`src/rtl/arith_pkg.sv`:
```
// Shared arithmetic-unit definitions: default divider widths and the divider FSM encoding.
package arith_pkg;
    localparam int DVD_W = 20;
    localparam int DVS_W = 4;
    localparam int QUO_W = DVD_W - DVS_W;
    localparam int CNT_W = $clog2(QUO_W + 1);

    typedef enum logic [1:0] {
        S_IDLE = 2'd0,
        S_DIV  = 2'd1,
        S_DONE = 2'd2
    } div_state_e;
endpackage

```
`src/rtl/div_step.sv`:
```
// One restoring-division iteration: shift {R,Q} left, trial-subtract D, and produce the quotient bit.
module div_step #(
    parameter int DVS_W = 4,
    parameter int QUO_W = 16
) (
    input  logic [DVS_W:0]   r_i,
    input  logic [QUO_W-1:0] q_i,
    input  logic [DVS_W-1:0] d_i,
    output logic [DVS_W:0]   r_o,
    output logic [QUO_W-2:0] q_hi_o,
    output logic             q_bit_o
);
    logic [DVS_W+1:0] r_sh;

    // Full-width shifted remainder so the compare never loses the top bit.
    assign r_sh    = {r_i, q_i[QUO_W-1]};
    assign q_bit_o = (r_sh >= (DVS_W+2)'(d_i));
    assign r_o     = q_bit_o ? (DVS_W+1)'(r_sh - (DVS_W+2)'(d_i)) : r_sh[DVS_W:0];
    assign q_hi_o  = q_i[QUO_W-2:0];
endmodule

```
`src/rtl/unsigned_divider.sv`:
```
// Sequential restoring divider (DVD_W / DVS_W -> QUO_W quotient, DVS_W remainder), one bit per clock.
// Optional DIV_ABORT_EN adds an Abort input that cancels a division in progress.
module unsigned_divider
    import arith_pkg::*;
#(
    parameter int DVD_W = arith_pkg::DVD_W,
    parameter int DVS_W = arith_pkg::DVS_W,
    parameter int QUO_W = DVD_W - DVS_W
) (
    input  logic             clk,
    input  logic             rst_n,
    input  logic             St,
`ifdef DIV_ABORT_EN
    input  logic             Abort,
`endif
    input  logic [DVD_W-1:0] Dividend,
    input  logic [DVS_W-1:0] Divisor,
    output logic [QUO_W-1:0] Quotient,
    output logic [DVS_W-1:0] Remainder,
    output logic             Done,
    output logic             V
);
    localparam int CW = $clog2(QUO_W + 1);

    div_state_e       state_q, state_d;
    logic [DVS_W:0]   r_q, r_d;
    logic [QUO_W-1:0] q_q, q_d;
    logic [DVS_W-1:0] d_q, d_d;
    logic [CW-1:0]    cnt_q, cnt_d;
    logic             ovf_q, ovf_d;
    logic [QUO_W-1:0] quo_q, quo_d;
    logic [DVS_W-1:0] rem_q, rem_d;
    logic             done_q, done_d;
    logic             v_q, v_d;

    logic [DVS_W:0]   step_r;
    logic [QUO_W-2:0] step_q_hi;
    logic             step_bit;
    logic             start_ovf;

    div_step #(.DVS_W(DVS_W), .QUO_W(QUO_W)) u_step (
        .r_i    (r_q),
        .q_i    (q_q),
        .d_i    (d_q),
        .r_o    (step_r),
        .q_hi_o (step_q_hi),
        .q_bit_o(step_bit)
    );

    // Quotient would not fit in QUO_W bits; Divisor==0 falls out of the same compare.
    assign start_ovf = (Dividend[DVD_W-1:QUO_W] >= Divisor);

    always_comb begin
        state_d = state_q;
        r_d     = r_q;
        q_d     = q_q;
        d_d     = d_q;
        cnt_d   = cnt_q;
        ovf_d   = ovf_q;
        quo_d   = quo_q;
        rem_d   = rem_q;
        v_d     = v_q;
        done_d  = 1'b0;
        unique case (state_q)
            S_IDLE: begin
                if (St) begin
                    d_d   = Divisor;
                    cnt_d = '0;
                    ovf_d = start_ovf;
                    if (start_ovf) begin
                        r_d     = '0;
                        q_d     = '0;
                        state_d = S_DONE;
                    end else begin
                        r_d     = {1'b0, Dividend[DVD_W-1:QUO_W]};
                        q_d     = Dividend[QUO_W-1:0];
                        state_d = S_DIV;
                    end
                end
            end
            S_DIV: begin
`ifdef DIV_ABORT_EN
                if (Abort) begin
                    state_d = S_IDLE;
                end else
`endif
                begin
                    r_d   = step_r;
                    q_d   = {step_q_hi, step_bit};
                    cnt_d = cnt_q + 1'b1;
                    if (cnt_q == CW'(QUO_W - 1)) state_d = S_DONE;
                end
            end
            S_DONE: begin
                quo_d   = q_q;
                rem_d   = r_q[DVS_W-1:0];
                v_d     = ovf_q;
                done_d  = 1'b1;
                state_d = S_IDLE;
            end
            default: state_d = S_IDLE;
        endcase
    end

    always_ff @(posedge clk or negedge rst_n) begin
        if (!rst_n) begin
            state_q <= S_IDLE;
            r_q     <= '0;
            q_q     <= '0;
            d_q     <= '0;
            cnt_q   <= '0;
            ovf_q   <= 1'b0;
            quo_q   <= '0;
            rem_q   <= '0;
            done_q  <= 1'b0;
            v_q     <= 1'b0;
        end else begin
            state_q <= state_d;
            r_q     <= r_d;
            q_q     <= q_d;
            d_q     <= d_d;
            cnt_q   <= cnt_d;
            ovf_q   <= ovf_d;
            quo_q   <= quo_d;
            rem_q   <= rem_d;
            done_q  <= done_d;
            v_q     <= v_d;
        end
    end

    assign Quotient  = quo_q;
    assign Remainder = rem_q;
    assign Done      = done_q;
    assign V         = v_q;
endmodule

```
`config.mk`:
```
export PLATFORM = asap7
export DESIGN_NAME = unsigned_divider
export DESIGN_NICKNAME = d
export VERILOG_FILES = /design/src/rtl/arith_pkg.sv /design/src/rtl/div_step.sv /design/src/rtl/unsigned_divider.sv
export SDC_FILE = /design/constraint.sdc
export NUM_CORES = 1
export LEC_CHECK = 0
export ABC_CLOCK_PERIOD_IN_PS = 196
export BUFFER_PORTS_ARGS = -buffer_cell BUFx2_ASAP7_75t_R
export CAP_MARGIN = 20
export CORE_ASPECT_RATIO = 0.7
export CORE_MARGIN = 2
export CORE_UTILIZATION = 50
export CORNER = BC
export CTS_BUF_LIST = BUFx4_ASAP7_75t_R BUFx8_ASAP7_75t_R
export CTS_CLUSTER_SIZE = 30
export DETAILED_ROUTE_END_ITERATION = 7
export PLACE_DENSITY = 0.79
export SLEW_MARGIN = 20
export SYNTH_ARGS = -nofsm -noshare
export SYNTH_HDL_FRONTEND = slang
export SYNTH_SLANG_ARGS = --single-unit
```
`constraint.sdc`:
```
# times in ps, capacitances in fF
create_clock -name clk -period 196 [get_ports clk]
set_input_delay 9.8 -clock clk [delete_from_list [all_inputs] [get_ports clk]]
set_output_delay 9.8 -clock clk [all_outputs]
set_load 2 [all_outputs]
```
==> results of run 1 <==
## registers in the layout, summed over array words and instances, names as in the netlist
register,count
state_q,2
V,1
ovf_q,1
d_q,4
cnt_q,5
Remainder,4
r_q,5
q_q,16
Done,1
Quotient,16
## layout by cell type, fill, tap and decap left out, types with 6 or more instances in the layout
cell,count
OR3x1,22
INVx1,51
NOR2x1,8
OA21x2,42
AO21x1,11
BUFx3,17
AO32x1,18
AND3x1,6
DFFASRHQNx1,55
BUFx2,79
NAND2x1,23
TIEHIx1,55
## metal layers
metal / vias to the layer above / wire (um)
M1: 1252 / -
M2: 1757 / 343
M3: 246 / 392
M4: 36 / 114
M5: 0 / 37
M6: 0 / 0
M7: - / 0
## metrics by stage
stage          hold slack, ps  utilization  power [uW]  TNS (ps)  area [um2]
2_1_floorplan          -7.104            -        2103    -49.52       45.31
3_3_place_gp            20.11       0.6026        2334    -15.34       50.18
3_5_place_dp            19.74       0.6026        2353    -25.92       50.18
4_1_cts                0.2234       0.6455        2638    -11.65       53.76
5_1_grt               0.04265       0.6464        2736    -56.31       53.83
6_report                1.299       0.6464        2636    -24.41       53.83
## final cells by class
cell class,instances,area share
sequential,55,0.3873
multi-input combinational,174,0.3356
timing repair buffer,97,0.1373
inverter,56,0.04713
tie,55,0.04469
tap,56,0.03034
clock buffer,7,0.01598
clock inverter,1,0.001625
## power groups by stage
stage	Combinational (uW)	Clock (uW)	Sequential, uW
after floorplan	1230	0	875
after global placement	1440	0	892
after detailed placement	1460	0	896
after CTS	1510	242	883
after global routing	1590	254	896
final	1510	240	882
## kinds of logic after synthesis
group,count (synthesis)
AO/OA/AOI/OAI,95
buffers and inverters,77
AND/OR/NAND/NOR,76
flip-flops,55
XOR/XNOR,1
adder cells (fa/ha/maj),1
other,1
## cell usage after synthesis (all sizes together)
cell        n
OAI22       1
OR3        22
AO31        1
AND3        6
TIEHI       1
DFFASRHQN  55
OR2         4
AO22        5
NAND2      23
AOI211      3
OA22        1
FA          1
AND4        4
OA31        1
AO32       18
AND5        1
OA211       4
NOR2        8
OA21       42
OAI21       4
INV        56
AND2        6
AO221       1
AO21       12
OR4         2
AOI21       2
XOR2        1
BUF        21
## tightest hold or removal path: stages
cell    delay, ps
BUFx2          10
BUFx2          13
BUFx2          12
AO21x1         14
## path summary, 6_finish.rpt
check / slack (ps) / cells after the start / from / endpoint
worst max-delay path: -9 / 8 / d_q[0] / r_q[3]
worst min-delay path: 1 / 4 / Divisor[0] / d_q[0]
worst max register to register: -9 / 8 / d_q[0] / r_q[3]
worst min register to register: 48 / 2 / q_q[4] / q_q[4]
max in group asynchronous: 159 / 5 / rst_n / state_q[1]
min in group asynchronous: 10 / 5 / rst_n / Quotient[11]
## timing repair
| action | 4_1_cts | 5_1_grt |
|---|---|---|
| setup buffers | 3 | 0 |
| hold buffers | 30 | 1 |
| endpoints found under the setup margin | 4 | 5 |
| gates resized for setup | 1 | 0 |
| endpoints found under the hold margin | 42 | 1 |
| gates cloned | 1 | 0 |
| pin swaps | 8 | 0 |
==> flow_metrics.env, run 1 <==
export IMPL_cp_data_required_time_ps=236
export IMPL_nNetsFinal=472
export IMPL_yosysSeqAreaShare=0.4856
export IMPL_cts_tree="built"
export IMPL_worstPathMaxFanout=5
export IMPL_yosysWarnings=1
export IMPL_synth_compound_area_share=0.2496
export IMPL_min_period_ps=204.6
export IMPL_io_pins=49
export IMPL_instances_no_fill=501
export IMPL_worstSetupPathType="flip-flop to flip-flop"
export IMPL_power_density_mw_per_mm2=48960
export IMPL_yosys_top_cells_area="DFFASRHQNx1 49%, OA21x2 10%, INVx1 5.3%"
export IMPL_violations="setup timing"
export IMPL_drv_slew=0
export IMPL_n_fill_cell=447
export IMPL_multi_input_area_um2=18.06
export IMPL_rsz0062_at_grt="yes"
export IMPL_numCtsBuffers=5
export IMPL_start_util=0.5156
export IMPL_portBuffers=48
export IMPL_grt_util_m4=0.01960
export IMPL_cp_top_family="compound AO/OA/AOI/OAI gates"
export IMPL_slowest_stage="DFFASRHQNx1"
export IMPL_grt_pass1_vias=2927
export IMPL_clock_path_buffers=2
export IMPL_die_height_um=11.75
export IMPL_relSlewSlack=0.7668
export IMPL_first_iter_violations=100
export IMPL_wire_per_inst_um=1.770
export IMPL_synth_seq_cells=55
export IMPL_p_int_uw=1609
export IMPL_p_leak_uw=0.02513
export IMPL_netSwitchingFraction=0.3894
export IMPL_cts_sink_count=55
export IMPL_vdd_ir_drop_max_v=0.01952
export IMPL_seqCellArea_um2=20.85
export IMPL_htreeDepth=2
export IMPL_core_um2=83.28
export IMPL_max_freq_ghz=4.887
export IMPL_die_area_um2=177.2
export IMPL_busiest_layer="M2"
export IMPL_layout_drive_gt1_share=0.3955
export IMPL_grt_pass1_wl_mm=1.454
export IMPL_postRouteWirelength_um=887
export IMPL_ant_nets=0
export IMPL_max_stage_delay_ps=48
export IMPL_finalSetupViolations=5
export IMPL_min_period_over_period=1.044
export IMPL_die_x_um=15.08
export IMPL_status="complete, but fails checks"
export IMPL_syn_area_um2=42.94
export IMPL_drc=0
export IMPL_dp_cells=458
export IMPL_crit_top_cell="OA211x2"
export IMPL_pre_cts_ws_ps=-11.58
export IMPL_crit_chain="INVx2 > AND2x4 > FAx1 > AOI21x1 > OAI21x1 > OA211x2 > OA211x2 > AO21x2"
export IMPL_clock_skew_ps=3.235
export IMPL_critPathBufInv=1
export IMPL_synth_top_area_frac=0.4856
export IMPL_cp_start_kind="flip-flop"
export IMPL_vias_per_cell=6.569
export IMPL_crit_arrival_ps=245
export IMPL_drtPass1Iterations=3
export IMPL_gr_usage_m3=0.1095
export IMPL_syn_area_per_cell_um2=0.1403
export IMPL_grt_max_degree=37
export IMPL_netlist_instances=306
export IMPL_finalHoldViolations=0
export IMPL_hpwl_um=651.2
export IMPL_synth_simple_area_share=0.1586
export IMPL_antenna_cells=0
export IMPL_p_clk_frac=0.091
export IMPL_p_switching_uw=1026
export IMPL_gp_congestion=0.5718
export IMPL_cap_violations=0
export IMPL_rows=28
export IMPL_finalWorstSetupSlack_ps=-8.621
export IMPL_synth_fa_ha_area_frac=0.004754
export IMPL_synth_xor_area_share=0.003735
export IMPL_area_delta_synth_final_pct=25.37
export IMPL_gr_total_overflow=0
export IMPL_clk_pin_slew_worst_paths_ps=22
export IMPL_tightestPinTransition_ps=74.63
export IMPL_grt_usage=0.06153
export IMPL_synth_comb_area_leader="compound AO/OA/AOI/OAI gates"
export IMPL_synthDistinctLibCells=35
export IMPL_comb_power_share=0.574
export IMPL_end_kind="flip-flop"
export IMPL_cts_root_buf="BUFx4"
export IMPL_num_vias=3291
export IMPL_m2_usage=0.1542
export IMPL_p_seq_frac=0.335
export IMPL_insertion_delay_ps=44
export IMPL_worstHoldPathType="input pin to flip-flop"
export IMPL_yosys_area_top_type="DFFASRHQNx1"
(Power assumes the default switching activity.)
==> run 2, diff against run 1 <==
--- a/config.mk
+++ b/config.mk
@@ -16,6 +16,7 @@
 export CTS_CLUSTER_SIZE = 30
 export DETAILED_ROUTE_END_ITERATION = 7
 export PLACE_DENSITY = 0.79
+export RECOVER_POWER = 50
 export SLEW_MARGIN = 20
 export SYNTH_ARGS = -nofsm -noshare
 export SYNTH_HDL_FRONTEND = slang
==> flow_metrics.env, run 2 (same netlist as run 1, synthesis figures left out) <==
export IMPL_status="complete, but fails checks"
export IMPL_violations="setup timing"
export IMPL_p_leak_uw=0.02504
export IMPL_layout_drive_gt1_share=0.3955
export IMPL_worstHoldPathType="input pin to flip-flop"
export IMPL_gp_congestion=0.5718
export IMPL_slowest_stage="DFFASRHQNx1"
export IMPL_die_area_um2=177.2
export IMPL_drtPass1Iterations=4
export IMPL_crit_chain="INVx2 > AND2x4 > FAx1 > AOI21x1 > OAI21x1 > OA211x2 > OA211x2 > AO21x2"
export IMPL_vdd_ir_drop_max_v=0.01951
export IMPL_layout_commonest_cell="BUFx2"
export IMPL_p_clk_frac=0.091
export IMPL_crit_arrival_ps=245
export IMPL_grt_max_degree=37
export IMPL_cts_sink_count=55
export IMPL_min_period_ps=204.7
export IMPL_numCtsBuffers=5
export IMPL_seqCellArea_um2=20.85
export IMPL_p_switching_uw=1026
export IMPL_clock_path_buffers=2
export IMPL_end_kind="flip-flop"
export IMPL_antenna_cells=0
export IMPL_instances_no_fill=501
export IMPL_n_fill_cell=449
export IMPL_postRouteWirelength_um=882
export IMPL_clock_skew_ps=3.235
export IMPL_io_pins=49
export IMPL_clk_pin_slew_worst_paths_ps=22
export IMPL_drc=0
export IMPL_final_cell_mix="80 x BUFx2, 55 x DFFASRHQNx1, 55 x TIEHIx1"
export IMPL_rows=28
export IMPL_hpwl_um=651.2
export IMPL_power_density_mw_per_mm2=49010
export IMPL_core_um2=83.28
export IMPL_start_util=0.5156
export IMPL_area_delta_synth_final_pct=25.20
export IMPL_comb_power_share=0.574
export IMPL_drv_slew=0
export IMPL_power_total_uw=2635
export IMPL_first_iter_violations=100
export IMPL_ant_nets=0
export IMPL_worstPathMaxFanout=5
export IMPL_cp_data_required_time_ps=236
export IMPL_cp_start_kind="flip-flop"
export IMPL_p_seq_frac=0.335
export IMPL_worstSetupPathType="flip-flop to flip-flop"
export IMPL_max_freq_ghz=4.886
export IMPL_multi_input_area_um2=18.06
export IMPL_finalSetupViolations=5
export IMPL_pre_cts_ws_ps=-11.58
export IMPL_grt_pass1_wl_mm=1.454
export IMPL_cap_violations=0
export IMPL_die_x_um=15.08
export IMPL_finalWorstSetupSlack_ps=-8.654
export IMPL_nNetsFinal=472
export IMPL_tightestPinTransition_ps=120.4
export IMPL_max_stage_delay_ps=48
export IMPL_portBuffers=48
export IMPL_finish_instance_area_um2=53.76
export IMPL_vias_per_cell=6.529
export IMPL_rsz0062_at_grt="yes"
export IMPL_fin_setup_tns_ps=-24.58
export IMPL_num_vias=3271
export IMPL_grt_usage=0.06153
export IMPL_die_height_um=11.75
export IMPL_min_period_over_period=1.044
export IMPL_finalHoldViolations=0
export IMPL_cts_tree="built"
export IMPL_crit_top_cell="OA211x2"
export IMPL_relSlewSlack=0.6237
export IMPL_netSwitchingFraction=0.3893
export IMPL_dp_cells=458
export IMPL_wire_per_inst_um=1.760
export IMPL_dpl_cell_area_um2=50.18
export IMPL_p_int_uw=1609
export IMPL_grt_pass1_vias=2927
export IMPL_htreeDepth=2
export IMPL_cts_root_buf="BUFx4"
export IMPL_insertion_delay_ps=44
export IMPL_gr_total_overflow=0
run 2: cell count changes in the layout (fill, tap and decap cells not counted):
cell	before	now
BUFx2	79	80
BUFx6f	1	0
run 2: worst paths after layout:
path,slack [ps],cells after the start,start,to
min,1,4,Divisor[0],d_q[0]
min in group asynchronous,18,5,rst_n,q_q[12]
max in group asynchronous,138,5,rst_n,Quotient[15]
min reg2reg,48,2,q_q[4],q_q[4]
max,-9,8,d_q[0],r_q[3]
max reg2reg,-9,8,d_q[0],r_q[3]
run 2: critical path, delay by kind of cell (launching register included):
family          cells  cell delay (ps)
compound gates      5              109
fa+ha+maj           1               18
buf+inv             1               10
simple gates        1               15
flops               1               48
run 2: power groups by stage:
stage               Combinational [uW]  Clock (uW)  Sequential, uW
global route                      1580         254             897
CTS                               1510         242             883
floorplan                         1230           0             875
finish                            1510         240             883
global placement                  1440           0             892
detailed placement                1460           0             896
run 2: metrics by stage:
| step | hold slack (ps) | util |
|---|---|---|
| CTS | 0.2234 | 0.6455 |
| global placement | 20.11 | 0.6026 |
| finish | 1.314 | 0.6455 |
| global route | 0.04265 | 0.6455 |
| floorplan | -7.104 | - |
| detailed placement | 19.74 | 0.6026 |
run 2: cell type report:
cell class | instances | share of cell area
sequential | 55 | 0.3878
tap | 56 | 0.03038
clock buffer | 7 | 0.01600
tie | 55 | 0.04475
timing repair buffer | 97 | 0.1362
clock inverter | 1 | 0.001627
inverter | 56 | 0.04719
multi-input combinational | 174 | 0.3360
run 2: metal layers:
layer  wire, um  track usage  part of all wire  vias up
M7            0            0                 0        -
M6            0            0                 0        0
M5           35      0.01806             0.040        0
M4          110      0.01960              0.12       34
M3          391       0.1095              0.44      239
M2          345       0.1542              0.39     1746
M1            -            -                 -     1252
run 2: timing repair:
action                                 in CTS  in global routing
setup endpoints to repair                   4                  5
pin swaps                                   8                  0
setup buffers                               3                  0
endpoints found under the hold margin      42                  1
hold buffers                               30                  1
cloned                                      1                  0
gates resized for setup                     1                  0
==> run 3, diff against run 2 <==
--- a/config.mk
+++ b/config.mk
@@ -5,7 +5,7 @@
 export SDC_FILE = /design/constraint.sdc
 export NUM_CORES = 1
 export LEC_CHECK = 0
-export ABC_CLOCK_PERIOD_IN_PS = 196
+export ABC_CLOCK_PERIOD_IN_PS = 255
 export BUFFER_PORTS_ARGS = -buffer_cell BUFx2_ASAP7_75t_R
 export CAP_MARGIN = 20
 export CORE_ASPECT_RATIO = 0.7
@@ -15,7 +15,7 @@
 export CTS_BUF_LIST = BUFx4_ASAP7_75t_R BUFx8_ASAP7_75t_R
 export CTS_CLUSTER_SIZE = 30
 export DETAILED_ROUTE_END_ITERATION = 7
-export PLACE_DENSITY = 0.79
+export PLACE_DENSITY = 0.77
 export RECOVER_POWER = 50
 export SLEW_MARGIN = 20
 export SYNTH_ARGS = -nofsm -noshare
==> constraint.sdc (replaced) <==
# times in ps, capacitances in fF
create_clock -name clk -period 255 [get_ports clk]
set_input_delay 12.75 -clock clk [delete_from_list [all_inputs] [get_ports clk]]
set_output_delay 12.75 -clock clk [all_outputs]
set_load 2 [all_outputs]
==> flow_metrics.env, run 3 (same netlist as run 1, synthesis figures left out) <==
export IMPL_finish_instance_area_um2=52.34
export IMPL_rows=28
export IMPL_drc=0
export IMPL_num_vias=3250
export IMPL_netSwitchingFraction=0.3937
export IMPL_p_leak_uw=0.02391
export IMPL_cp_data_required_time_ps=296
export IMPL_timing_rr_end="r_q[3]"
export IMPL_instances_no_fill=484
export IMPL_worstPathMaxFanout=9
export IMPL_power_density_mw_per_mm2=37490
export IMPL_cts_root_buf="BUFx4"
export IMPL_max_freq_ghz=4.414
export IMPL_worstSetupPathType="flip-flop to flip-flop"
export IMPL_setup_worst_path_start="d_q[0]"
export IMPL_pre_cts_ws_ps=33.79
export IMPL_cap_violations=0
export IMPL_clock_skew_ps=3.156
export IMPL_comb_power_share=0.553
export IMPL_gr_total_overflow=0
export IMPL_dpl_cell_area_um2=49.35
export IMPL_cp_start_kind="flip-flop"
export IMPL_area_delta_synth_final_pct=21.90
export IMPL_die_height_um=11.75
export IMPL_end_kind="flip-flop"
export IMPL_layout_commonest_cell="BUFx2"
export IMPL_drv_slew=0
export IMPL_min_period_ps=226.6
export IMPL_grt_pass1_vias=2958
export IMPL_n_fill_cell=434
export IMPL_crit_arrival_ps=268
export IMPL_drtPass1Iterations=2
export IMPL_dp_cells=448
export IMPL_reg2reg_slack_ps=28
export IMPL_postRouteWirelength_um=889
export IMPL_nNetsFinal=455
export IMPL_reg2reg_depth=8
export IMPL_min_period_over_period=0.8885
export IMPL_htreeDepth=2
export IMPL_finalHoldViolations=2
export IMPL_timing_hold_ws_ps=-3.767
export IMPL_violations="hold timing"
export IMPL_vias_per_cell=6.715
export IMPL_core_um2=83.28
export IMPL_vdd_ir_drop_max_v=0.01439
export IMPL_reg2reg_from="d_q[0]"
export IMPL_wire_per_inst_um=1.837
export IMPL_die_area_um2=177.2
export IMPL_first_iter_violations=143
export IMPL_finalWorstSetupSlack_ps=28.43
export IMPL_status="complete, but fails checks"
export IMPL_layout_drive_gt1_share=0.3715
export IMPL_hpwl_um=644
export IMPL_final_cell_mix="76 x BUFx2, 55 x DFFASRHQNx1, 55 x TIEHIx1"
export IMPL_die_x_um=15.08
export IMPL_rsz0062_at_grt="no"
export IMPL_io_pins=49
export IMPL_p_switching_uw=772.5
export IMPL_numCtsBuffers=5
export IMPL_gp_congestion=0.6033
export IMPL_antenna_cells=0
export IMPL_fin_setup_tns_ps=0
export IMPL_relSlewSlack=0.4168
export IMPL_tightestPinTransition_ps=186.6
export IMPL_clock_path_buffers=2
export IMPL_start_util=0.5156
export IMPL_grt_pass1_wl_mm=1.443
export IMPL_finalSetupViolations=0
export IMPL_ant_nets=0
export IMPL_p_int_uw=1190
export IMPL_clk_pin_slew_worst_paths_ps=23
export IMPL_p_clk_frac=0.096
export IMPL_worstHoldPathType="input pin to asynchronous set/reset pin"
export IMPL_grt_max_degree=56
export IMPL_cts_sink_count=55
export IMPL_grt_usage=0.06105
export IMPL_portBuffers=48
export IMPL_post_cts_resized=0
export IMPL_insertion_delay_ps=45
export IMPL_crit_end="r_q[3]"
export IMPL_p_seq_frac=0.351
export IMPL_cts_tree="built"
export IMPL_cts_setup_buffers=0
==> run 3: changes by cell type in the layout (fill, tap and decap cells not counted), sizes merged <==
cell	previous run	this run
OAI21	5	4
BUF	104	88
==> run 3: power by group through the flow <==
stage | logic (uW) | clock network [uW] | registers, uW
3_3_place_gp | 1060 | 0 | 695
3_5_place_dp | 1070 | 0 | 699
6_report | 1080 | 189 | 689
4_1_cts | 1090 | 189 | 688
2_1_floorplan | 943 | 0 | 672
5_1_grt | 1130 | 199 | 697
==> run 3: metrics by stage <==
stage / util / power (uW)
floorplan: - / 1615
global placement: 0.5926 / 1756
detailed placement: 0.5926 / 1771
CTS: 0.6285 / 1963
global route: 0.6285 / 2031
finish: 0.6285 / 1962
==> run 3: timing repair <==
item                       CTS  global route
hold buffers                28             0
setup endpoints to repair    0             0
hold endpoints to repair    24             0
==> run 3: worst max-delay path: stages (launching register included) <==
cell and delay [ps]:
DFFASRHQNx1 47, INVx1 17, AND2x2 20, FAx1 21, AOI21x1 19, OAI21x1 23, OA211x2 37, OA211x2 22
AO21x2 17
==> run 3: area by class of cell <==
type | count | area [um2] | share of cell area
inverter | 56 | 2.522 | 0.04819
sequential | 55 | 20.85 | 0.3983
tie | 55 | 2.406 | 0.04596
timing repair buffer | 81 | 6.094 | 0.1164
tap | 56 | 1.633 | 0.03120
clock inverter | 1 | 0.08748 | 0.001671
clock buffer | 7 | 0.8602 | 0.01643
multi-input combinational | 173 | 17.89 | 0.3418
==> run 3: how the worst min path moves through the flow <==
| stage | slack (ps) | startpoint | to |
|---|---|---|---|
| finish | -4 | rst_n | Quotient[13] |
| global route | 2 | rst_n | Quotient[13] |
| CTS | 4 | Divisor[0] | d_q[0] |
| detailed placement | 30 | Divisor[1] | d_q[1] |
| global placement | 29 | Divisor[0] | d_q[0] |
| floorplan | -4 | rst_n | Done |
==> run 3: routing by layer <==
layer  up-vias  global-route usage  routed length [um]
M5           0             0.01737                  33
M1        1216                   -                   -
M6           0                   0                   0
M7           -                   0                   0
M3         240              0.1144                 405
M4          42             0.01982                  96
M2        1752              0.1463                 353
